This run uses the IHP SG13G2 PDK with a modified .lib file. The gates' delay, capacitance and power values were changed, so the results differ from those of the original IHP SG13G2. The other PDK files (.lef, .gds, wire RC) are unchanged.

File: config.mk
export PLATFORM = ihp-sg13g2
export DESIGN_NAME = fpu_cmp_ctrl
export DESIGN_NICKNAME = d
export VERILOG_FILES = /design/src/rtl/fpu_cmp_ctrl_pkg.sv /design/src/rtl/fpu_cmp_fifo.sv /design/src/rtl/fpu_cmp_ctrl.sv
export SDC_FILE = /design/constraint.sdc
export NUM_CORES = 1
export LEC_CHECK = 0
export BUFFER_PORTS_ARGS = -buffer_cell sg13g2_buf_2
export CAP_MARGIN = 20
export CORE_ASPECT_RATIO = 0.5
export CORE_MARGIN = 30
export CORE_UTILIZATION = 25
export CTS_CLUSTER_SIZE = 7
export DETAILED_ROUTE_END_ITERATION = 10
export LIB_FILES = /design/modified/sg13g2_stdcell_typ_1p20V_25C.lib
export PLACE_DENSITY = 0.53
export SYNTH_ARGS = -nofsm -noshare
export SYNTH_HDL_FRONTEND = slang
export SYNTH_SLANG_ARGS = --single-unit
File: constraint.sdc
create_clock -name clk -period 1.3 [get_ports clk]
set_input_delay 0.325 -clock clk [delete_from_list [all_inputs] [get_ports clk]]
set_output_delay 0.325 -clock clk [all_outputs]
set_load 0.03 [all_outputs]
File: src/rtl/fpu_cmp_ctrl_pkg.sv
// Opcode encoding and unit-selection helpers shared by the FPU compare sequencer files.
package fpu_cmp_ctrl_pkg;

   typedef enum logic [1:0] {
      FCMP_FEQ = 2'b00,
      FCMP_FLT = 2'b01,
      FCMP_FLE = 2'b10,
      FCMP_RSV = 2'b11
   } fcmp_op_e;

   function automatic logic uses_feq(input fcmp_op_e op);
      return (op == FCMP_FEQ) || (op == FCMP_FLE);
   endfunction

   function automatic logic uses_flt(input fcmp_op_e op);
      return (op == FCMP_FLT) || (op == FCMP_FLE);
   endfunction

endpackage

File: src/rtl/fpu_cmp_fifo.sv
// In-order result FIFO for the compare sequencer: DEPTH entries of W bits with an occupancy count.
module fpu_cmp_fifo
   import fpu_cmp_ctrl_pkg::*;
#(
   parameter int unsigned DEPTH = 4,
   parameter int unsigned W     = 7,
   parameter int unsigned CW    = $clog2(DEPTH + 1)
) (
   input  logic          clk,
   input  logic          rstn,
   input  logic          clr,
   input  logic          push,
   input  logic [W-1:0]  din,
   input  logic          pop,
   output logic [W-1:0]  dout,
   output logic [CW-1:0] count
);

   localparam int unsigned PW = (DEPTH > 1) ? $clog2(DEPTH) : 1;

   logic [W-1:0]  mem [DEPTH];
   logic [PW-1:0] wr_ptr;
   logic [PW-1:0] rd_ptr;
   logic          do_pop;

   assign do_pop = pop && (count != '0);
   assign dout   = mem[rd_ptr];

   // Explicit wrap keeps non-power-of-two depths correct.
   function automatic logic [PW-1:0] next_ptr(input logic [PW-1:0] p);
      return (p == PW'(DEPTH - 1)) ? '0 : p + PW'(1);
   endfunction

   always_ff @(posedge clk or negedge rstn) begin
      if (!rstn) begin
         for (int unsigned i = 0; i < DEPTH; i++) mem[i] <= '0;
         wr_ptr <= '0;
         rd_ptr <= '0;
         count  <= '0;
      end else if (clr) begin
         wr_ptr <= '0;
         rd_ptr <= '0;
         count  <= '0;
      end else begin
         if (push) begin
            mem[wr_ptr] <= din;
            wr_ptr      <= next_ptr(wr_ptr);
         end
         if (do_pop) rd_ptr <= next_ptr(rd_ptr);
         if (push && !do_pop)      count <= count + CW'(1);
         else if (!push && do_pop) count <= count - CW'(1);
      end
   end

   a_no_overflow: assert property (@(posedge clk) disable iff (!rstn)
      !(push && !clr && !do_pop && (count == CW'(DEPTH))));

endmodule

File: src/rtl/fpu_cmp_ctrl.sv
// Sequencer for the feq/flt compare units: issue, in-flight tracking, in-order results.
// Optional synchronous flush port when FPU_CMP_FLUSH_EN is defined.
module fpu_cmp_ctrl
   import fpu_cmp_ctrl_pkg::*;
#(
   parameter int unsigned DEPTH = 4,
   parameter int unsigned TAG_W = 6,
   parameter int unsigned LAT   = 1
) (
   input  logic             clk,
   input  logic             rstn,
`ifdef FPU_CMP_FLUSH_EN
   input  logic             flush,
`endif
   input  logic             req_valid,
   output logic             req_ready,
   input  logic [1:0]       req_op,
   input  logic [31:0]      req_a,
   input  logic [31:0]      req_b,
   input  logic [TAG_W-1:0] req_tag,
   output logic [31:0]      cmp_a,
   output logic [31:0]      cmp_b,
   output logic             feq_en,
   output logic             flt_en,
   input  logic [31:0]      feq_c,
   input  logic             feq_ready,
   input  logic [31:0]      flt_c,
   input  logic             flt_ready,
   output logic             res_valid,
   input  logic             res_ready,
   output logic [31:0]      res_data,
   output logic [TAG_W-1:0] res_tag,
   output logic             err
);

   localparam int unsigned PD = LAT + 1;
   localparam int unsigned X  = LAT;
   localparam int unsigned CW = $clog2(DEPTH + 1);
   localparam int unsigned UW = $clog2(DEPTH + PD + 1);

   logic flush_i;
`ifdef FPU_CMP_FLUSH_EN
   assign flush_i = flush;
`else
   assign flush_i = 1'b0;
`endif

   logic [PD-1:0]    p_v;
   logic [PD-1:0]    p_k;
   fcmp_op_e         p_op  [PD];
   logic [TAG_W-1:0] p_tag [PD];

   logic [CW-1:0]    fifo_count;
   logic [TAG_W:0]   fifo_dout;
   logic [UW-1:0]    used;
   logic             accept;
   fcmp_op_e         req_op_e;
   fcmp_op_e         x_op;
   logic             live, ghost;
   logic             exp_feq, exp_flt, ign_feq, ign_flt;
   logic             push, push_bit, err_set;
   logic             unused_hi;

   assign unused_hi = ^{feq_c[31:1], flt_c[31:1]};
   assign req_op_e  = fcmp_op_e'(req_op);

   always_comb begin
      used = UW'(fifo_count);
      for (int unsigned i = 0; i < PD; i++) used = used + UW'(p_v[i]);
   end

   assign req_ready = (used < UW'(DEPTH)) && !flush_i;
   assign accept    = req_valid && req_ready;

   always_ff @(posedge clk or negedge rstn) begin
      if (!rstn) begin
         cmp_a  <= '0;
         cmp_b  <= '0;
         feq_en <= 1'b0;
         flt_en <= 1'b0;
      end else begin
         if (accept) begin
            cmp_a <= req_a;
            cmp_b <= req_b;
         end
         feq_en <= accept && uses_feq(req_op_e);
         flt_en <= accept && uses_flt(req_op_e);
      end
   end

   // p_k follows flushed ops whose enables already fired so their late readies are not errors.
   always_ff @(posedge clk or negedge rstn) begin
      if (!rstn) begin
         p_v <= '0;
         p_k <= '0;
         for (int unsigned i = 0; i < PD; i++) begin
            p_op[i]  <= FCMP_FEQ;
            p_tag[i] <= '0;
         end
      end else begin
         p_v[0]   <= accept;
         p_k[0]   <= 1'b0;
         p_op[0]  <= req_op_e;
         p_tag[0] <= req_tag;
         for (int unsigned i = 1; i < PD; i++) begin
            p_v[i]   <= p_v[i-1] && !flush_i;
            p_k[i]   <= p_k[i-1] || (p_v[i-1] && flush_i);
            p_op[i]  <= p_op[i-1];
            p_tag[i] <= p_tag[i-1];
         end
      end
   end

   assign x_op    = p_op[X];
   assign live    = p_v[X] && !flush_i;
   assign ghost   = p_k[X] || (p_v[X] && flush_i);
   assign exp_feq = live && uses_feq(x_op);
   assign exp_flt = live && uses_flt(x_op);
   assign ign_feq = ghost && uses_feq(x_op);
   assign ign_flt = ghost && uses_flt(x_op);
   assign push    = live;

   always_comb begin
      push_bit = 1'b0;
      case (x_op)
         FCMP_FEQ: push_bit = feq_c[0];
         FCMP_FLT: push_bit = flt_c[0];
         FCMP_FLE: push_bit = feq_c[0] | flt_c[0];
         default:  push_bit = 1'b0;
      endcase
   end

   assign err_set = (live && (x_op == FCMP_RSV))
                 || (exp_feq && !feq_ready)
                 || (exp_flt && !flt_ready)
                 || (feq_ready && !exp_feq && !ign_feq)
                 || (flt_ready && !exp_flt && !ign_flt);

   always_ff @(posedge clk or negedge rstn) begin
      if (!rstn) err <= 1'b0;
      else       err <= err | err_set;
   end

   fpu_cmp_fifo #(
      .DEPTH (DEPTH),
      .W     (TAG_W + 1),
      .CW    (CW)
   ) u_fifo (
      .clk   (clk),
      .rstn  (rstn),
      .clr   (flush_i),
      .push  (push),
      .din   ({push_bit, p_tag[X]}),
      .pop   (res_ready),
      .dout  (fifo_dout),
      .count (fifo_count)
   );

   assign res_valid = (fifo_count != '0);
   assign res_data  = {31'b0, fifo_dout[TAG_W]};
   assign res_tag   = fifo_dout[TAG_W-1:0];

endmodule

File: ihp-sg13g2_excerpts/config.mk
# From ihp-sg13g2/config.mk (excerpt)
# The design's config.mk overrides what is set with ?=.
export DONT_USE_CELLS += \
sg13g2_lgcp_1 \
sg13g2_sighold \
sg13g2_slgcp_1 \
sg13g2_dfrbp_2
export MIN_ROUTING_LAYER    ?= Metal2
export MAX_ROUTING_LAYER    ?= Metal5
File: ihp-sg13g2_excerpts/tech.lef
# From ihp-sg13g2/lef/sg13g2_tech.lef (excerpt)
LAYER Metal1
  TYPE ROUTING ;
  DIRECTION HORIZONTAL ;
  PITCH 0.42 ;
  WIDTH 0.16 ;
END Metal1
LAYER Metal2
  TYPE ROUTING ;
  DIRECTION VERTICAL ;
  PITCH 0.48 ;
  WIDTH 0.20 ;
END Metal2
LAYER Metal3
  TYPE ROUTING ;
  DIRECTION HORIZONTAL ;
  PITCH 0.42 ;
  WIDTH 0.20 ;
END Metal3
LAYER Metal4
  TYPE ROUTING ;
  DIRECTION VERTICAL ;
  PITCH 0.48 ;
  WIDTH 0.20 ;
END Metal4
LAYER Metal5
  TYPE ROUTING ;
  DIRECTION HORIZONTAL ;
  PITCH 0.42 ;
  WIDTH 0.20 ;
END Metal5
# From ihp-sg13g2/lef/sg13g2_stdcell.lef (excerpt)
SITE CoreSite
  CLASS CORE ;
  SIZE 0.48 BY 3.78 ;
END CoreSite
File: ihp-sg13g2_excerpts/setRC.tcl
# From ihp-sg13g2/setRC.tcl (excerpt)
# kohm/um and pF/um, for estimates until the routed wires are extracted.
set_layer_rc -layer Metal2 -resistance 2.53519E-03 -capacitance 1.69121E-04
set_layer_rc -layer Metal3 -resistance 1.54329E-03 -capacitance 1.82832E-04
set_layer_rc -layer Metal4 -resistance 6.31424E-04 -capacitance 1.66454E-04
set_layer_rc -layer Metal5 -resistance 6.84051E-04 -capacitance 8.57431E-05
set_wire_rc -signal -resistance 2.07259E-03 -capacitance 1.73072E-04
set_wire_rc -clock -resistance 2.48603E-03 -capacitance 1.44812E-04
File: ihp-sg13g2_excerpts/modified/cells.lib
/* modified .lib: these are not the original PDK's values */
/* Excerpt of the modified library that the flow read. Cells: for some kinds of gate, the type with
   the most instances after synthesis of the first run. It also covers part of the worst setup path
   after layout of the first run. Some of that path's arcs have their delay table, with only the
   index points near the path's slews and loads. Where several tables fit an arc's edges, the
   slowest sets its delay; tables that set no delay on this path are left out. Further tables are
   examples, with their first few index points only. Other cells, attributes and tables are omitted.
   */
/* /design/modified/sg13g2_stdcell_typ_1p20V_25C.lib (modified) */
library (sg13g2_stdcell_typ_1p20V_25C) {
  delay_model : table_lookup;
  capacitive_load_unit (1,pf);
  leakage_power_unit : "1pW";
  time_unit : "1ns";
  voltage_unit : "1V";
  nom_voltage : 1.2;
  power_lut_template (POWER_7x7ds1) {
    variable_1 : input_transition_time;
    variable_2 : total_output_net_capacitance;
  }
  lu_table_template (TIMING_DELAY_7x7ds1) {
    variable_1 : input_net_transition;
    variable_2 : total_output_net_capacitance;
  }
  power_lut_template (passive_POWER_7x1ds1) {
    variable_1 : input_transition_time;
  }
  cell (sg13g2_a21oi_1) {
    area : 9.072;
    cell_leakage_power : 152.254;
    pin (Y) {
      direction : "output";
      function : "!((A1*A2)+B1)";
      internal_power () {
        related_pin : "B1";
        rise_power (POWER_7x7ds1) {
          index_1 ("0.0186, 0.0966, 0.174");
          index_2 ("0.001, 0.0234");
          values ( \
            "0.00141106, 0.0016926", \
            "0.00137366, 0.00153601", \
            "0.00147055, 0.00148784" \
          );
        }
      }
    }
    pin (A1) {
      direction : "input";
      capacitance : 0.00244128;
    }
    pin (A2) {
      direction : "input";
      capacitance : 0.00247009;
    }
    pin (B1) {
      direction : "input";
      capacitance : 0.00233141;
    }
  }
  cell (sg13g2_a21oi_2) {
    area : 14.5152;
    pin (Y) {
      direction : "output";
      function : "!((A1*A2)+B1)";
      timing () {
        related_pin : "A2";
        timing_sense : negative_unate;
        timing_type : combinational;
        cell_rise (TIMING_DELAY_7x7ds1) {
          index_1 ("0.0186, 0.0966");
          index_2 ("0.001, 0.0468");
          values ( \
            "0.0770031, 0.280442", \
            "0.118608, 0.330473" \
          );
        }
      }
    }
    pin (A1) {
      direction : "input";
      capacitance : 0.00470856;
    }
    pin (A2) {
      direction : "input";
      capacitance : 0.00492503;
    }
    pin (B1) {
      direction : "input";
      capacitance : 0.00456849;
    }
  }
  cell (sg13g2_and4_1) {
    area : 14.5152;
    cell_leakage_power : 274.955;
    pin (X) {
      direction : "output";
      function : "(A*B*C*D)";
      timing () {
        related_pin : "A";
        timing_sense : positive_unate;
        timing_type : combinational;
        cell_rise (TIMING_DELAY_7x7ds1) {
          index_1 ("0.0186, 0.0966, 0.174");
          index_2 ("0.001, 0.0234");
          values ( \
            "0.193431, 0.334305", \
            "0.244562, 0.386602", \
            "0.286322, 0.429921" \
          );
        }
      }
    }
    pin (A) {
      direction : "input";
      capacitance : 0.00177733;
    }
    pin (B) {
      direction : "input";
      capacitance : 0.00187184;
    }
    pin (C) {
      direction : "input";
      capacitance : 0.00186839;
    }
    pin (D) {
      direction : "input";
      capacitance : 0.00187436;
    }
  }
  cell (sg13g2_buf_1) {
    area : 7.2576;
    cell_leakage_power : 130.174;
    pin (X) {
      direction : "output";
      function : "A";
      timing () {
        related_pin : "A";
        timing_sense : positive_unate;
        timing_type : combinational;
        cell_fall (TIMING_DELAY_7x7ds1) {
          index_1 ("0.0186, 0.0966");
          index_2 ("0.001, 0.0234");
          values ( \
            "0.0569142, 0.116522", \
            "0.0923198, 0.153507" \
          );
        }
      }
    }
    pin (A) {
      direction : "input";
      capacitance : 0.00167491;
    }
  }
  cell (sg13g2_dfrbpq_1) {
    area : 48.9888;
    cell_leakage_power : 546.252;
    pin (Q) {
      direction : "output";
      function : "IQ";
    }
    pin (CLK) {
      direction : "input";
      capacitance : 0.00202187;
      internal_power () {
        rise_power (passive_POWER_7x1ds1) {
          index_1 ("0.0186, 0.0966, 0.174");
          values ( \
            "0.0079537, 0.00767556, 0.00769457" \
          );
        }
      }
    }
    pin (D) {
      direction : "input";
      capacitance : 0.00103632;
    }
    pin (RESET_B) {
      direction : "input";
      capacitance : 0.00371326;
    }
    ff (IQ,IQN) {
      clear : "RESET_B'";
      clocked_on : "CLK";
      next_state : "D";
    }
  }
  cell (sg13g2_dfrbpq_2) {
    area : 50.8032;
    pin (Q) {
      direction : "output";
      function : "IQ";
      timing () {
        related_pin : "CLK";
        timing_sense : non_unate;
        timing_type : rising_edge;
        cell_rise (TIMING_DELAY_7x7ds1) {
          index_1 ("0.0186, 0.0966, 0.174");
          index_2 ("0.001, 0.0468, 0.078");
          values ( \
            "0.180877, 0.258385, 0.305428", \
            "0.22143, 0.298928, 0.345936", \
            "0.249172, 0.326652, 0.373616" \
          );
        }
      }
    }
    pin (CLK) {
      direction : "input";
      capacitance : 0.00202871;
    }
    pin (D) {
      direction : "input";
      capacitance : 0.00103899;
    }
    pin (RESET_B) {
      direction : "input";
      capacitance : 0.00374543;
    }
    ff (IQ,IQN) {
      clear : "RESET_B'";
      clocked_on : "CLK";
      next_state : "D";
    }
  }
  cell (sg13g2_inv_1) {
    area : 5.4432;
    cell_leakage_power : 105.215;
    pin (Y) {
      direction : "output";
      function : "!(A)";
    }
    pin (A) {
      direction : "input";
      capacitance : 0.00272408;
    }
  }
  cell (sg13g2_inv_2) {
    area : 7.2576;
    pin (Y) {
      direction : "output";
      function : "!(A)";
      timing () {
        related_pin : "A";
        timing_sense : negative_unate;
        timing_type : combinational;
        cell_fall (TIMING_DELAY_7x7ds1) {
          index_1 ("0.174, 0.3294");
          index_2 ("0.001, 0.0468");
          values ( \
            "0.0399548, 0.140607", \
            "0.0501575, 0.187745" \
          );
        }
      }
    }
    pin (A) {
      direction : "input";
      capacitance : 0.00539114;
    }
  }
  cell (sg13g2_mux2_1) {
    area : 18.144;
    cell_leakage_power : 381.825;
    pin (X) {
      direction : "output";
      function : "(!S*A0)+(S*A1)";
      timing () {
        related_pin : "A0";
        timing_sense : positive_unate;
        timing_type : combinational;
        cell_rise (TIMING_DELAY_7x7ds1) {
          index_1 ("0.0186, 0.0966");
          index_2 ("0.001, 0.0234, 0.039");
          values ( \
            "0.087094, 0.164946, 0.213881", \
            "0.126244, 0.204463, 0.253504" \
          );
        }
      }
    }
    pin (A0) {
      direction : "input";
      capacitance : 0.00228005;
    }
    pin (A1) {
      direction : "input";
      capacitance : 0.00236538;
    }
    pin (S) {
      direction : "input";
      capacitance : 0.00414125;
    }
  }
  cell (sg13g2_nand3_1) {
    area : 9.072;
    cell_leakage_power : 103.75;
    pin (Y) {
      direction : "output";
      function : "!(A*B*C)";
      timing () {
        related_pin : "A";
        timing_sense : negative_unate;
        timing_type : combinational;
        cell_rise (TIMING_DELAY_7x7ds1) {
          index_1 ("0.0186, 0.0966");
          index_2 ("0.001, 0.0234");
          values ( \
            "0.0322794, 0.112628", \
            "0.0621107, 0.166784" \
          );
        }
      }
      internal_power () {
        related_pin : "C";
        rise_power (POWER_7x7ds1) {
          index_1 ("0.0186, 0.0966, 0.174");
          index_2 ("0.001, 0.0234");
          values ( \
            "0.00132717, 0.0013339", \
            "0.00120736, 0.00127369", \
            "0.00124116, 0.00124186" \
          );
        }
      }
    }
    pin (A) {
      direction : "input";
      capacitance : 0.00285097;
    }
    pin (B) {
      direction : "input";
      capacitance : 0.0029794;
    }
    pin (C) {
      direction : "input";
      capacitance : 0.00294938;
    }
  }
  cell (sg13g2_nor2b_1) {
    area : 9.072;
    cell_leakage_power : 205.808;
    pin (Y) {
      direction : "output";
      function : "!(A+!B_N)";
      timing () {
        related_pin : "A";
        timing_sense : negative_unate;
        timing_type : combinational;
        cell_rise (TIMING_DELAY_7x7ds1) {
          index_1 ("0.0186, 0.0966");
          index_2 ("0.001, 0.0234");
          values ( \
            "0.0360284, 0.17145", \
            "0.0594192, 0.207427" \
          );
        }
      }
    }
    pin (A) {
      direction : "input";
      capacitance : 0.00277731;
    }
    pin (B_N) {
      direction : "input";
      capacitance : 0.00215263;
    }
  }
  cell (sg13g2_o21ai_1) {
    area : 9.072;
    cell_leakage_power : 178.562;
    pin (Y) {
      direction : "output";
      function : "!((A1+A2)*B1)";
      timing () {
        related_pin : "A1";
        timing_sense : negative_unate;
        timing_type : combinational;
        cell_fall (TIMING_DELAY_7x7ds1) {
          index_1 ("0.0186, 0.0966, 0.174");
          index_2 ("0.001, 0.0234, 0.039");
          values ( \
            "0.0440256, 0.134315, 0.195791", \
            "0.0695516, 0.167727, 0.229648", \
            "0.0853917, 0.195983, 0.26035" \
          );
        }
      }
    }
    pin (A1) {
      direction : "input";
      capacitance : 0.00229265;
    }
    pin (A2) {
      direction : "input";
      capacitance : 0.00227161;
    }
    pin (B1) {
      direction : "input";
      capacitance : 0.00218255;
    }
  }
  cell (sg13g2_or2_1) {
    area : 9.072;
    cell_leakage_power : 121.789;
    pin (X) {
      direction : "output";
      function : "(A+B)";
      timing () {
        related_pin : "A";
        timing_sense : positive_unate;
        timing_type : combinational;
        cell_rise (TIMING_DELAY_7x7ds1) {
          index_1 ("0.0186, 0.0966, 0.174");
          index_2 ("0.001, 0.0234, 0.039");
          values ( \
            "0.0851137, 0.184735, 0.250319", \
            "0.141231, 0.241642, 0.307306", \
            "0.17742, 0.279145, 0.344747" \
          );
        }
      }
    }
    pin (A) {
      direction : "input";
      capacitance : 0.00202437;
    }
    pin (B) {
      direction : "input";
      capacitance : 0.00188364;
    }
  }
  cell (sg13g2_tielo) {
    area : 7.2576;
    cell_leakage_power : 73.467;
    pin (L_LO) {
      direction : "output";
      function : "0";
    }
  }
  cell (sg13g2_xnor2_1) {
    area : 14.5152;
    cell_leakage_power : 272.674;
    pin (Y) {
      direction : "output";
      function : "!(A^B)";
    }
    pin (A) {
      direction : "input";
      capacitance : 0.00393525;
    }
    pin (B) {
      direction : "input";
      capacitance : 0.00356182;
    }
  }
  cell (sg13g2_xor2_1) {
    area : 14.5152;
    pin (X) {
      direction : "output";
      function : "(A^B)";
      timing () {
        related_pin : "B";
        timing_sense : positive_unate;
        timing_type : combinational;
        when : "!A";
        cell_rise (TIMING_DELAY_7x7ds1) {
          index_1 ("0.0186, 0.0966");
          index_2 ("0.001, 0.0234");
          values ( \
            "0.0860876, 0.233849", \
            "0.122102, 0.272361" \
          );
        }
      }
    }
    pin (A) {
      direction : "input";
      capacitance : 0.00402169;
    }
    pin (B) {
      direction : "input";
      capacitance : 0.00359493;
    }
  }
}
Results with the modified .lib:
# The excerpt's cells in the synthesized netlist of the first run
[synth_cells_by_type]
columns = ["cell", "n", "area_um2"]
rows = [
  ["nand3_1", 133, 1206.6],
  ["dfrbpq_1", 120, 5878.7],
  ["a21oi_1", 71, 644.1],
  ["inv_1", 68, 370.1],
  ["buf_1", 56, 406.4],
  ["mux2_1", 25, 453.6],
  ["xnor2_1", 6, 87.1],
  ["nor2b_1", 5, 45.4],
  ["o21ai_1", 4, 36.3],
  ["xor2_1", 3, 43.5],
  ["or2_1", 2, 18.1],
  ["a21oi_2", 1, 14.5],
  ["and4_1", 1, 14.5],
  ["tielo", 1, 7.3],
  ["other types (15)", 208, 2946.6],
  ["total", 704, 12172.8],
]

# Slew, load and delay along the final worst setup path of the first run
# Extracted parasitics: loads include the wires, and delays are computed at the effective capacitance, not at the whole load.
[layout_launch]
path_type = "register to output"
launch_clock_arrival_ns = 0.2847
[layout_arcs]
columns = ["cell", "arc", "edge_in_out", "input_wire_delay_ns", "in_slew_ns", "fanout", "load_pF", "arc_delay_ns"]
rows = [
  ["dfrbpq_2", "CLK to Q", "rise to rise", 0.0000, 0.0192, 3, 0.0193, 0.2120],
  ["o21ai_1", "A1 to Y", "rise to fall", 0.0004, 0.0558, 2, 0.0057, 0.0758],
  ["buf_1", "A to X", "fall to fall", 0.0000, 0.0518, 1, 0.0065, 0.0868],
  ["a21oi_2", "A2 to Y", "fall to rise", 0.0000, 0.0327, 2, 0.0087, 0.1188],
  ["xor2_1", "B to X", "rise to rise", 0.0001, 0.0951, 2, 0.0159, 0.2211],
  ["inv_2", "A to Y", "rise to fall", 0.0003, 0.1773, 1, 0.0066, 0.0527],
  ["buf_8", "A to X", "fall to fall", 0.0000, 0.0373, 1, 0.0345, 0.0902],
]
[layout_path_end]
arrival_time_ns = 1.1439
t_required_ns = 0.9750
setup_slack_ns = -0.1689

Results with the modified .lib:
==> results.txt, run 1 <==
The worst setup path is captured at a primary output. The first global-routing pass estimated 47.59 mm of wire. The detailed-route vias per instance came out at 5.874.

The number of different library cells used by synthesis comes to 29. The placeable core area came out at 48280 µm². The average routed wire per standard cell came out at 31.00 µm. Summing all multi-input logic gate instances after layout gives roughly 4600 µm².

The utilization of the core after routing came out at between 30% and 40%. The checks that failed: fanout limit, setup timing. The area of the mapped netlist came out at 12170 µm². The TritonCTS clock tree is built. The area occupied by registers is slightly below 6000 µm². The count of hold buffers inserted by post-cts repair came out at 0.

The number of antenna diodes in the final layout is 0. The overall routed net length is 31.90 mm. The number of warnings reported in the yosys synthesis log came out at 1. The number of rows created at floorplan is 41. The total CTS buffers is 49. The area overhead of the layout relative to synthesis came out at 39.07%. The total global-route track usage is 5.115%. The tree is rooted in a buf_16. The critical path is of the flip-flop to primary output type. In this run the vertical extent of the chip is 216.0 µm.

The analysis attributes to cell leakage a power of 2640 nW. At the pin with the least slew margin, the transition time is approximately 0.25 ns. The total power came out at 17.61 mW. The max-fanout violation count is 1. The detailed-routing iteration count for the pre-antenna-repair pass is 4. The initial antenna violation count came out at 0. Counting flops and latches in the post-synthesis netlist gives 120. The final-report hold violation count came out at 0. In the synthesized netlist, the number of instances is just over 700. Derived from the worst setup path, the maximum achievable clock frequency is 680.8 MHz.

The placer's final routability congestion estimate is 0.4825. The number of vias in the routed layout came out at approximately 6000. The arrival time of the worst setup path came out at roughly 1.1 ns. The startpoint class of the critical path is a flip-flop. The starting density of the core is between 20 and 30%. The final-layout fill cell count came out at 3084. Setup repair after global routing could not meet its margin everywhere. The final max-slew violation count came out at 0. The longest clock path from root to sink contains 3 buffers. The width of the chip came out at 372.1 µm. Each instance of the synthesized netlist takes up on average 17.29 µm².

The detail route stage leaves a number of antenna-violating nets equal to 0. The H-tree generated during clock tree synthesis spans 5 levels. The share of layout cells above drive strength 1 is between 20% and 30%. Walking the worst path, the cells encountered are o21ai_1 > buf_1 > a21oi_2 > xor2_1 > inv_2 > buf_8. The number of violations of the max-capacitance limit is 0. The die area is around 80000 µm².

During I/O placement, the number of pins put on the boundary was 249. The smallest clock period supported by the final layout is computed as 1.469 ns. The clock network latency to the later pin of the worst-skew pair is 0.29 ns.

Once routing completed, OpenROAD measured the worst setup slack at -0.1689 ns. For this run, the slowest stage of the critical path takes approximately 0.22 ns. Summing the sequential cell areas from Yosys gives between 40% and 50% of the chip area. The number of global-route vias before repair is 6221.

For the final database, setup skew stands at between 0.01 and 0.015 ns. Across the placement rows, the number of tap cells is 0. The tightest min-delay check is of the input pin to flip-flop type.

The worst pin sits at a relative slew slack of 89.91%. The data required time at the worst endpoint came out at slightly below 1 ns. The detailed-placement wirelength estimate came out at 25.23 mm. Summed over all failing endpoints, the final setup total negative slack is -6.717 ns. In this run the worst path has a maximum fanout of 3.

The run finished, with violations left. The DRC violations left came out at 0. The port buffer count is ~160. The peak ir drop on the vdd network came out at 14920 µV. Summed over all layers, the global routing overflow is 0. The final critical-path share of the clock period came out at 113.0%. The detailed router's first-iteration violation count is roughly 370.

The number of endpoints failing setup at the final stage came out at 67. The worst setup slack after placement came out at -0.1277 ns. The total clock sinks came out at 120.

The final-stage net count came out at 1165. The cell type of the slowest stage on the worst timing path is xor2_1. The pin count of the biggest net entering global routing came out at 17.

The power per unit of standard cell area is ~1000 nW/µm². The post-CTS clock slew at the launch and capture registers of the worst setup and hold paths came out at 0.02 ns.
-- critical path, delay by kind of cell (launching register included) --
family                    cells  cell delay (ns)
AOI/OAI and AO/OA             2             0.20
xor gates and xnor gates      1             0.22
DFF                           1             0.21
buffers and inverters         3             0.23
-- final timing paths --
| kind | start | to | slack, ns | cells past startpoint |
|---|---|---|---|---|
| max in group asynchronous | rstn | u_fifo.mem[7] | 0.47 | 3 |
| worst max register to register | u_fifo.count[0] | cmp_b[19] | -0.17 | 10 |
| worst min register to register | p_tag[6] | p_tag[0] | 0.20 | 0 |
| worst min-delay path | req_tag[2] | p_tag[8] | 0.13 | 1 |
| worst max-delay path | p_v[0] | req_ready | -0.17 | 6 |
| min in group asynchronous | rstn | x_op[1] | 0.42 | 2 |
-- cell families (layout without fill, tap and decap cells) --
group           count (synthesis)  after routing  share of synthesized area [%]
other cells                     1             31                        0.05962
buf+inv                       173            468                          13.97
simple gates                  292            292                          24.86
xor+xnor                        9              9                          1.073
mux                            32             32                          5.917
flops                         120            120                          48.29
compound gates                 77             77                          5.828
-- synth_stat cells (all sizes together) --
master	count	area, µm²
nand3	133	1207
dfrbpq	120	5879
buf	105	1330
a21oi	72	658.6
inv	68	370.1
nand3b	68	863.7
nand4	65	707.6
mux2	25	453.6
mux4	7	266.7
nand2	6	43.55
nor2	6	50.80
xnor2	6	87.09
nor2b	5	45.36
nor3	4	58.06
o21ai	4	36.29
xor2	3	43.55
or2	2	18.14
a221oi	1	14.52
and2	1	9.072
and4	1	14.52
nand2b	1	9.072
tielo	1	7.258
-- final cells by class --
| class | count | share of cell area, % |
|---|---|---|
| flip-flops and latches | 120 | 34.78 |
| multi-input cells | 410 | 27.15 |
| inverters | 68 | 2.197 |
| tie cells | 31 | 1.329 |
| clock buffers | 57 | 13.56 |
| repair buffers | 343 | 20.99 |
-- report_power, final --
group,switching [mW],internal [mW]
Combinational,3.68,2.43
Sequential,0.576,5.11
Clock,1.42,4.39
-- layer usage --
metal   up-vias  global-route usage (%)  wire length [µm]
Metal2     2731                   15.13             21030
Metal1     3182                       -                 -
Metal5        -                       0                 0
Metal4        0                 0.01551               661
Metal3      131                   6.202             10200
-- registers in the layout (all words and copies together) (netlist names) --
signal	flops
u_fifo.wr_ptr	2
flt_en	1
u_fifo.count	3
p_v	2
u_fifo.mem	28
p_tag	12
x_op	2
u_fifo.rd_ptr	2
cmp_a	32
cmp_b	32
err	1
p_op	2
feq_en	1
-- stage by stage --
stage | hold WS [ns] | cells | instance area (µm²)
6_report | 0.1345 | 1029 | 16930
2_1_floorplan | 0.1973 | 734 | 12390
3_5_place_dp | 0.1980 | 952 | 13780
5_1_grt | 0.07349 | 1029 | 16930
3_3_place_gp | 0.1984 | 952 | 13780
4_1_cts | 0.09765 | 1026 | 16630
-- what timing repair did --
action	4_1_cts	5_1_grt
endpoints found under the hold margin	0	0
setup buffers	17	6
gates resized for setup	55	33
setup endpoints to repair	70	74
pin swaps	58	20
-- cell usage in the layout, fill, tap and decap left out, types with 5 or more instances in the layout --
cell type,synthesis,final
xnor2_1,6,6
buf_1,56,114
mux4_1,7,7
nor2b_1,5,5
buf_16,5,60
dfrbpq_1,120,115
mux2_1,25,25
nand3_1,133,133
buf_4,12,11
buf_2,16,202
nand2_1,6,5
a21oi_1,71,71
tielo,1,31
dfrbpq_2,0,5
nand4_1,65,65
nand3b_1,68,68
buf_8,16,13
inv_1,68,67
Note: power is estimated with default switching activity, not from simulation.
==> run 2: changes to the inputs <==
Settings changed: MAX_ROUTING_LAYER set to Metal4.
Results with the modified .lib:
==> results.txt, run 2 (synthesis results as in run 1) <==
The run finished, with violations left. The final reports fail on fanout limit, setup timing. The maximum fanout encountered on the critical timing path is 8 (+5). The peak ir drop on the vdd network is 14970 µV (+0.33%). The clock network latency to the later pin of the worst-skew pair is 0.29 ns (about the same). The final-stage net count is 1165 (unchanged). The global-route Metal3 utilization came out at 6.232% (+0.029 points). The most utilized layer in the global route result is Metal2. The DRC violations left is 0 (unchanged). The startpoint class of the critical path is a flip-flop. The placer's final routability congestion estimate came out at 0.5974 (+24%). The first-pass GRT wire length is 47.71 mm (+0.24%). The global-route Metal4 utilization came out at 0.01551% (unchanged).

The Metal2 usage in global routing came to 15.07% (-0.067 points). The detailed-placement wirelength estimate is 25.23 mm (unchanged). The number of vias in the routed layout is 6072 (+0.46%). The arrival time of the worst setup path came out at 1.60 ns (+0.46 ns). The post-CTS clock slew at the launch and capture registers of the worst setup and hold paths is 0.02 ns (about the same). Leaving out fill and tap cells, the most frequent cell in the layout is buf_2.

The remaining antenna violation count came out at 0 (unchanged). The maximum count of clock buffers along a single path is 3 (unchanged). The final-report hold violation count is 0 (unchanged). The final worst-path setup slack is -0.1750 ns (-0.006101 ns).

The number of well taps came to 0 (unchanged). The initial antenna violation count is 0 (unchanged). The detailed router's first-iteration violation count came out at 313 (-16%). The peak clock frequency supported by timing came to 678.0 MHz (-0.41%).

The total clock sinks came out at 120 (unchanged). The overall routed net length came out at 31.90 mm (about the same). The data required time at the worst endpoint is 1.43 ns (+0.45 ns). The average routed wire per standard cell came out at 31.00 µm (about the same). The width of the chip is 372.1 µm (unchanged). Clock tree synthesis selected as its root buffer the cell buf_16. The number of global-route vias before repair came out at 6269 (+0.77%). The number of rows created at floorplan came out at 41 (unchanged). The pin count of the biggest net entering global routing came to 17 (unchanged). The detailed-routing iteration count for the pre-antenna-repair pass is 4 (unchanged). The CTS H-tree depth was 5 (unchanged).

The final critical-path share of the clock period came to 113.5% (+0.47 points). In the layout the commonest cells are buf_2, nand3_1, dfrbpq_1, buf_1, a21oi_1. The setup path with the least slack is of type flip-flop to flip-flop.

In the final layout, the registers with the most flip-flops are cmp_a x32, cmp_b x32, u_fifo.mem x28. The die area was 80380 µm² (unchanged). The area overhead of the layout relative to synthesis was 39.07% (unchanged). In this run the worst hold path is classified as input pin to flip-flop.

The TritonCTS clock tree is built. The worst setup slack after placement is -0.1277 ns (unchanged). The final max-slew violation count came out at 0 (unchanged). The worst setup path is captured at a flip-flop. The placeable core area came out at 48280 µm² (unchanged). The chip height came out at 216.0 µm (unchanged).

The total CTS buffers is 49 (unchanged). The number of endpoints failing setup at the final stage is 67 (unchanged). The time the final worst path needs with I/O delays and setup is 1.475 ns (+0.006101 ns). The antenna diode instance count is 0 (unchanged). The total global-route track usage is 7.040% (+1.9 points). The largest clock skew in the final design came out at 0.01120 ns (-0.002050 ns). The starting density of the core came out at 25.21% (unchanged). The max-fanout violation count is 1 (unchanged). The port buffer count is 155 (unchanged). The number of violations of the max-capacitance limit came out at 0 (unchanged).

The normalized max-slew margin was 89.83% (about the same). The total power came out at 17.61 mW (about the same). The share of layout cells above drive strength 1 was 29.15% (unchanged). The total congestion overflow is 0 (unchanged). The detailed-route vias per instance came out at 5.901 (+0.46%). The I/O pin total is 249 (unchanged). The static leakage came to 2640 nW (unchanged).

The count of hold buffers inserted by post-cts repair is 0 (unchanged). The measured slew at the worst slew-check pin came out at 0.2550 ns (+0.002092 ns). The power per unit of standard cell area is 1040 nW/µm² (about the same). Setup repair after global routing could not meet its margin everywhere.
-- run 2: metrics by stage --
step | cells | cell area, µm² | utilization, % | TNS [ns] | hold slack [ns]
6_report | 1029 | 16930 | 35.06 | -7.884 | 0.1353
5_1_grt | 1029 | 16930 | 35.06 | -19.13 | 0.07246
4_1_cts | 1026 | 16630 | 34.44 | -6.372 | 0.09765
3_5_place_dp | 952 | 13780 | 28.55 | -4.789 | 0.1980
3_3_place_gp | 952 | 13780 | 28.55 | -4.242 | 0.1984
2_1_floorplan | 734 | 12390 | - | 0 | 0.1973
-- run 2: power by group --
part	switching (mW)	internal (mW)
Clock	1.41	4.39
Combinational	3.69	2.43
Sequential	0.569	5.11
-- run 2: path summary, 6_finish.rpt --
kind                       cells after the start        end  slack (ns)       startpoint
max in group asynchronous                      3  cmp_a[12]        0.47             rstn
min                                            1   p_tag[8]        0.14       req_tag[2]
max reg2reg                                   10  cmp_b[18]       -0.17  u_fifo.count[0]
min reg2reg                                    0   p_tag[0]        0.20         p_tag[6]
min in group asynchronous                      2    x_op[1]        0.42             rstn
max                                           10  cmp_b[18]       -0.17  u_fifo.count[0]
-- run 2: cell type report --
type	count	area [µm²]
fillers	3084	31350
clock buffers	57	2295
flip-flops and latches	120	5888
repair buffers	343	3553
tie cells	31	225.0
multi-input cells	410	4596
inverters	68	372.0
-- run 2: timing repair --
item | in CTS | in global routing
hold endpoints to repair | 0 | 0
pin swaps | 58 | 20
gates resized for setup | 55 | 33
setup buffers | 17 | 6
setup endpoints to repair | 70 | 74
-- run 2: layer usage --
layer	routed length [µm]	share of wire, %
Metal2	20870	65
Metal3	10170	32
Metal4	860	2.7
Metal5	0	0
-- run 2: critical path: stages, from the launching register on --
cell and delay (ns):
dfrbpq_2 0.21, buf_1 0.09, buf_8 0.08, buf_1 0.07, nand4_1 0.14, or2_1 0.24, buf_2 0.11, buf_16 0.10
buf_16 0.09, nand4_1 0.05, nand3_1 0.13
==> run 3: changes to the inputs <==
Settings changed: ABC_AREA set to 1, PLACE_DENSITY 0.53 to 0.55.
Results with the modified .lib:
==> results.txt, run 3 <==
The flow ran to the end, but the final reports show violations. The checks that failed: fanout limit, setup timing. The time the final worst path needs with I/O delays and setup came out at 1.471 ns (-0.004417 ns). The chip height came out at 198.7 µm (-8.0%).

Counting instances in the post-synthesis netlist gives the leading cell types as nor2_1, dfrbpq_1, nor3_1, buf_1, a21oi_1. In the layout the commonest cells are buf_2, nor2_1, dfrbpq_1, buf_1, buf_8. The endpoint identified for the worst register-to-register timing path is cmp_b[15]. The worst reg-to-reg setup slack was 0.09 ns (+0.26 ns). The normalized max-slew margin is 85.49% (-4.3 points). The cell sitting at the root of the clock tree is a buf_8. The number of global-route vias before repair came out at 4671 (-25%).

The post-route worst hold slack is 0.07027 ns (-0.06499 ns). The final critical-path share of the clock period came to 113.1% (-0.34 points). The path class of the tightest hold or removal check is input pin to flip-flop. The average routed wire per standard cell came out at 30.33 µm (-2.2%). The depth of the worst register-to-register path is 10 (unchanged). The pin count of the biggest net entering global routing is 17 (unchanged). The measured slew at the worst slew-check pin came out at 0.3639 ns (+0.1089 ns). The final-stage net count came to 944 (-19%). The max-fanout violation count is 1 (unchanged).

The number of violations of the max-capacitance limit is 0 (unchanged). The port buffer count is 155 (unchanged). The total CTS buffers came out at 49 (unchanged). The largest clock skew in the final design is 0.008210 ns (-0.002991 ns). The number of rows created at floorplan came out at 36 (-12%). The critical path goes through buf_8 > a21oi_1 > a22oi_1 > buf_2. In the final layout, the registers with the most flip-flops are cmp_a x32, cmp_b x32, u_fifo.mem x28.

The maximum count of clock buffers along a single path is 3 (unchanged). The data required time at the worst endpoint is 0.98 ns (-0.45 ns). The number of warnings reported in the yosys synthesis log is 1 (unchanged). The static leakage was 2037 nW (-23%). In this run the critical register-to-register path is launched from p_v[1]. The initial antenna violation count is 0 (unchanged).

The cell depth of the worst setup path came out at 4 (-6). TritonCTS built the clock tree. Setup repair after global routing could not meet its margin everywhere. The number of well taps is 0 (unchanged). The commonest register cell after synthesis is dfrbpq_1.

The number of vias in the routed layout was 4328 (-29%). The placeable core area is 37690 µm² (-22%). The synthesized netlist cell count came out at 538 (-24%). The detailed-route vias per instance is 5.356 (-9.2%).

The number of endpoints failing setup at the final stage is 8 (-88%). The starting density of the core is 25.51% (+0.30 points). The synthesized area per cell is 17.87 µm² (+3.4%).

The placer's final routability congestion estimate came to 0.6358 (+6.4%). The DRC violations left came to 0 (unchanged). The sequential share of the synthesized area came out at 61.15% (+13 points). The clock network latency to the later pin of the worst-skew pair came out at 0.35 ns (+0.06 ns).

The peak ir drop on the vdd network came out at 12730 µV (-15%). The share of layout cells above drive strength 1 is 40.59% (+11 points). The worst setup path is launched from a flip-flop. The arrival time of the worst setup path was 1.15 ns (-0.45 ns).

The peak clock frequency supported by timing is 680.0 MHz (+0.30%). The buffering stage count on the worst path with inverters included came to 2 (-4). The worst setup path endpoint is res_tag[5]. The detailed-routing iteration count for the pre-antenna-repair pass is 4 (unchanged). The first-pass GRT wire length came out at 35.45 mm (-26%).

In this run the worst setup path begins at u_fifo.rd_ptr[0]. The area of the mapped netlist is 9615 µm² (-21%). The power per unit of standard cell area came out at 1074 nW/µm² (+3.3%).

Grouping stages by cell kind, the critical path spends the most delay in buffers and inverters. The CTS H-tree depth is 5 (unchanged). The remaining antenna violation count is 0 (unchanged). The die area was 67020 µm² (-17%). The total congestion overflow came out at 0 (unchanged). The width of the chip is 337.3 µm (-9.3%). The worst setup path is captured at a primary output.

After synthesis, the cell types taking the most area are dfrbpq_1, nor2_1, nor3_2. The overall routed net length is 24.50 mm (-23%). The area fraction of the dominant cell type after synthesis came out at 61.15% (+13 points). The final worst-path setup slack is -0.1706 ns (+0.004417 ns). The total placed cells including tap cells came out at 743 (-22%). The total clock sinks is 120 (unchanged). The leading cell type by number of instances after synthesis is nor2_1. The I/O pin total is 249 (unchanged). The final max-slew violation count came to 0 (unchanged). The final-report hold violation count is 0 (unchanged).

The detailed-placement wirelength estimate is 19.29 mm (-24%). The total power came out at 14.39 mW (-18%). The post-CTS clock slew at the launch and capture registers of the worst setup and hold paths is 0.02 ns (about the same).

The count of distinct cell types in the synthesized netlist came out at 22 (-24%). The total global-route track usage came to 6.501% (-0.54 points). The register bit count reported by yosys was 120 (unchanged). The worst setup path is of the flip-flop to primary output kind. The detailed router's first-iteration violation count was 153 (-51%). The antenna diode instance count is 0 (unchanged). The area overhead of the layout relative to synthesis is 39.33%. The slowest stage of the critical path is the dfrbpq_2 cell. In this run the most critical hold path is launched from req_tag[0]. The highest cell delay on the worst timing path is 0.25 ns (about the same). The maximum fanout encountered on the critical timing path is 5 (-3). The commonest non-fill, non-tap cell in the layout is buf_2. Of all cell types, the one taking the most synthesized area is dfrbpq_1. The number of non-filler instances in the completed layout is 808 (-21%).
==> run 3: cell count changes after synthesis, sizes merged, moves of 7 or more <==
cell    before  now
a21oi       72   37
a22oi        0    7
buf        105   61
inv         68   22
mux2        25    0
mux4         7    0
nand2        6   25
nand3      133    0
nand3b      68    1
nand4       65    1
nor2         6  165
nor3         4   73
o21ai        4   11
==> run 3: repair_timing <==
| item | in CTS | in global routing |
|---|---|---|
| gates resized for setup | 47 | 52 |
| hold buffers | 0 | 0 |
| setup endpoints to repair | 13 | 75 |
| cloned | 0 | 0 |
| pin swaps | 10 | 10 |
| setup buffers | 8 | 2 |
==> run 3: routing by layer <==
layer | routed length [µm] | up-vias | track usage [%]
Metal1 | - | 2328 | -
Metal4 | 288 | 0 | 0.1211
Metal3 | 8035 | 49 | 5.903
Metal2 | 16180 | 1951 | 13.63
Metal5 | 0 | - | -
==> run 3: worst min-delay path by stage <==
stage / to / slack, ns / depth (start not counted)
after floorplan: p_tag[0] / 0.20 / 0
after global placement: x_op[1] / 0.20 / 0
after detailed placement: p_tag[2] / 0.20 / 0
after CTS: p_tag[11] / 0.03 / 1
after global routing: p_tag[8] / 0.03 / 1
final: p_tag[6] / 0.07 / 1
==> run 3: per-stage QoR <==
| step | instance area, µm² | worst slack, ns | TNS [ns] | util, % |
|---|---|---|---|---|
| 4_1_cts | 13110 | -0.1979 | -1.444 | 34.77 |
| 2_1_floorplan | 9832 | 0.003299 | 0 | - |
| 3_5_place_dp | 11230 | 0.0006563 | 0 | 29.79 |
| 3_3_place_gp | 11230 | 0.02747 | 0 | 29.79 |
| 5_1_grt | 13400 | -0.2604 | -1.944 | 35.54 |
| 6_report | 13400 | -0.1706 | -1.121 | 35.54 |
==> run 3: layout make-up <==
class | count | area [µm²]
inverters | 22 | 143.3
flip-flops and latches | 120 | 5890
repair buffers | 244 | 2411
fillers | 2421 | 24290
clock buffers | 57 | 1577
tie cells | 31 | 225.0
multi-input cells | 334 | 3150
==> run 3: logic make-up after synthesis <==
| kind of cell | count (synthesis) | share of synthesized area [%] |
|---|---|---|
| XOR/XNOR | 8 | 1.208 |
| flip-flops | 120 | 61.15 |
| AO/OA/AOI/OAI | 55 | 5.319 |
| buffers and inverters | 83 | 7.888 |
| other | 1 | 0.07549 |
| AND/OR/NAND/NOR | 271 | 24.36 |
==> run 3: where the power goes <==
group          switching (mW)  internal (mW)
Sequential              0.499           5.03
Combinational            3.12           1.60
Clock                    1.19           2.96
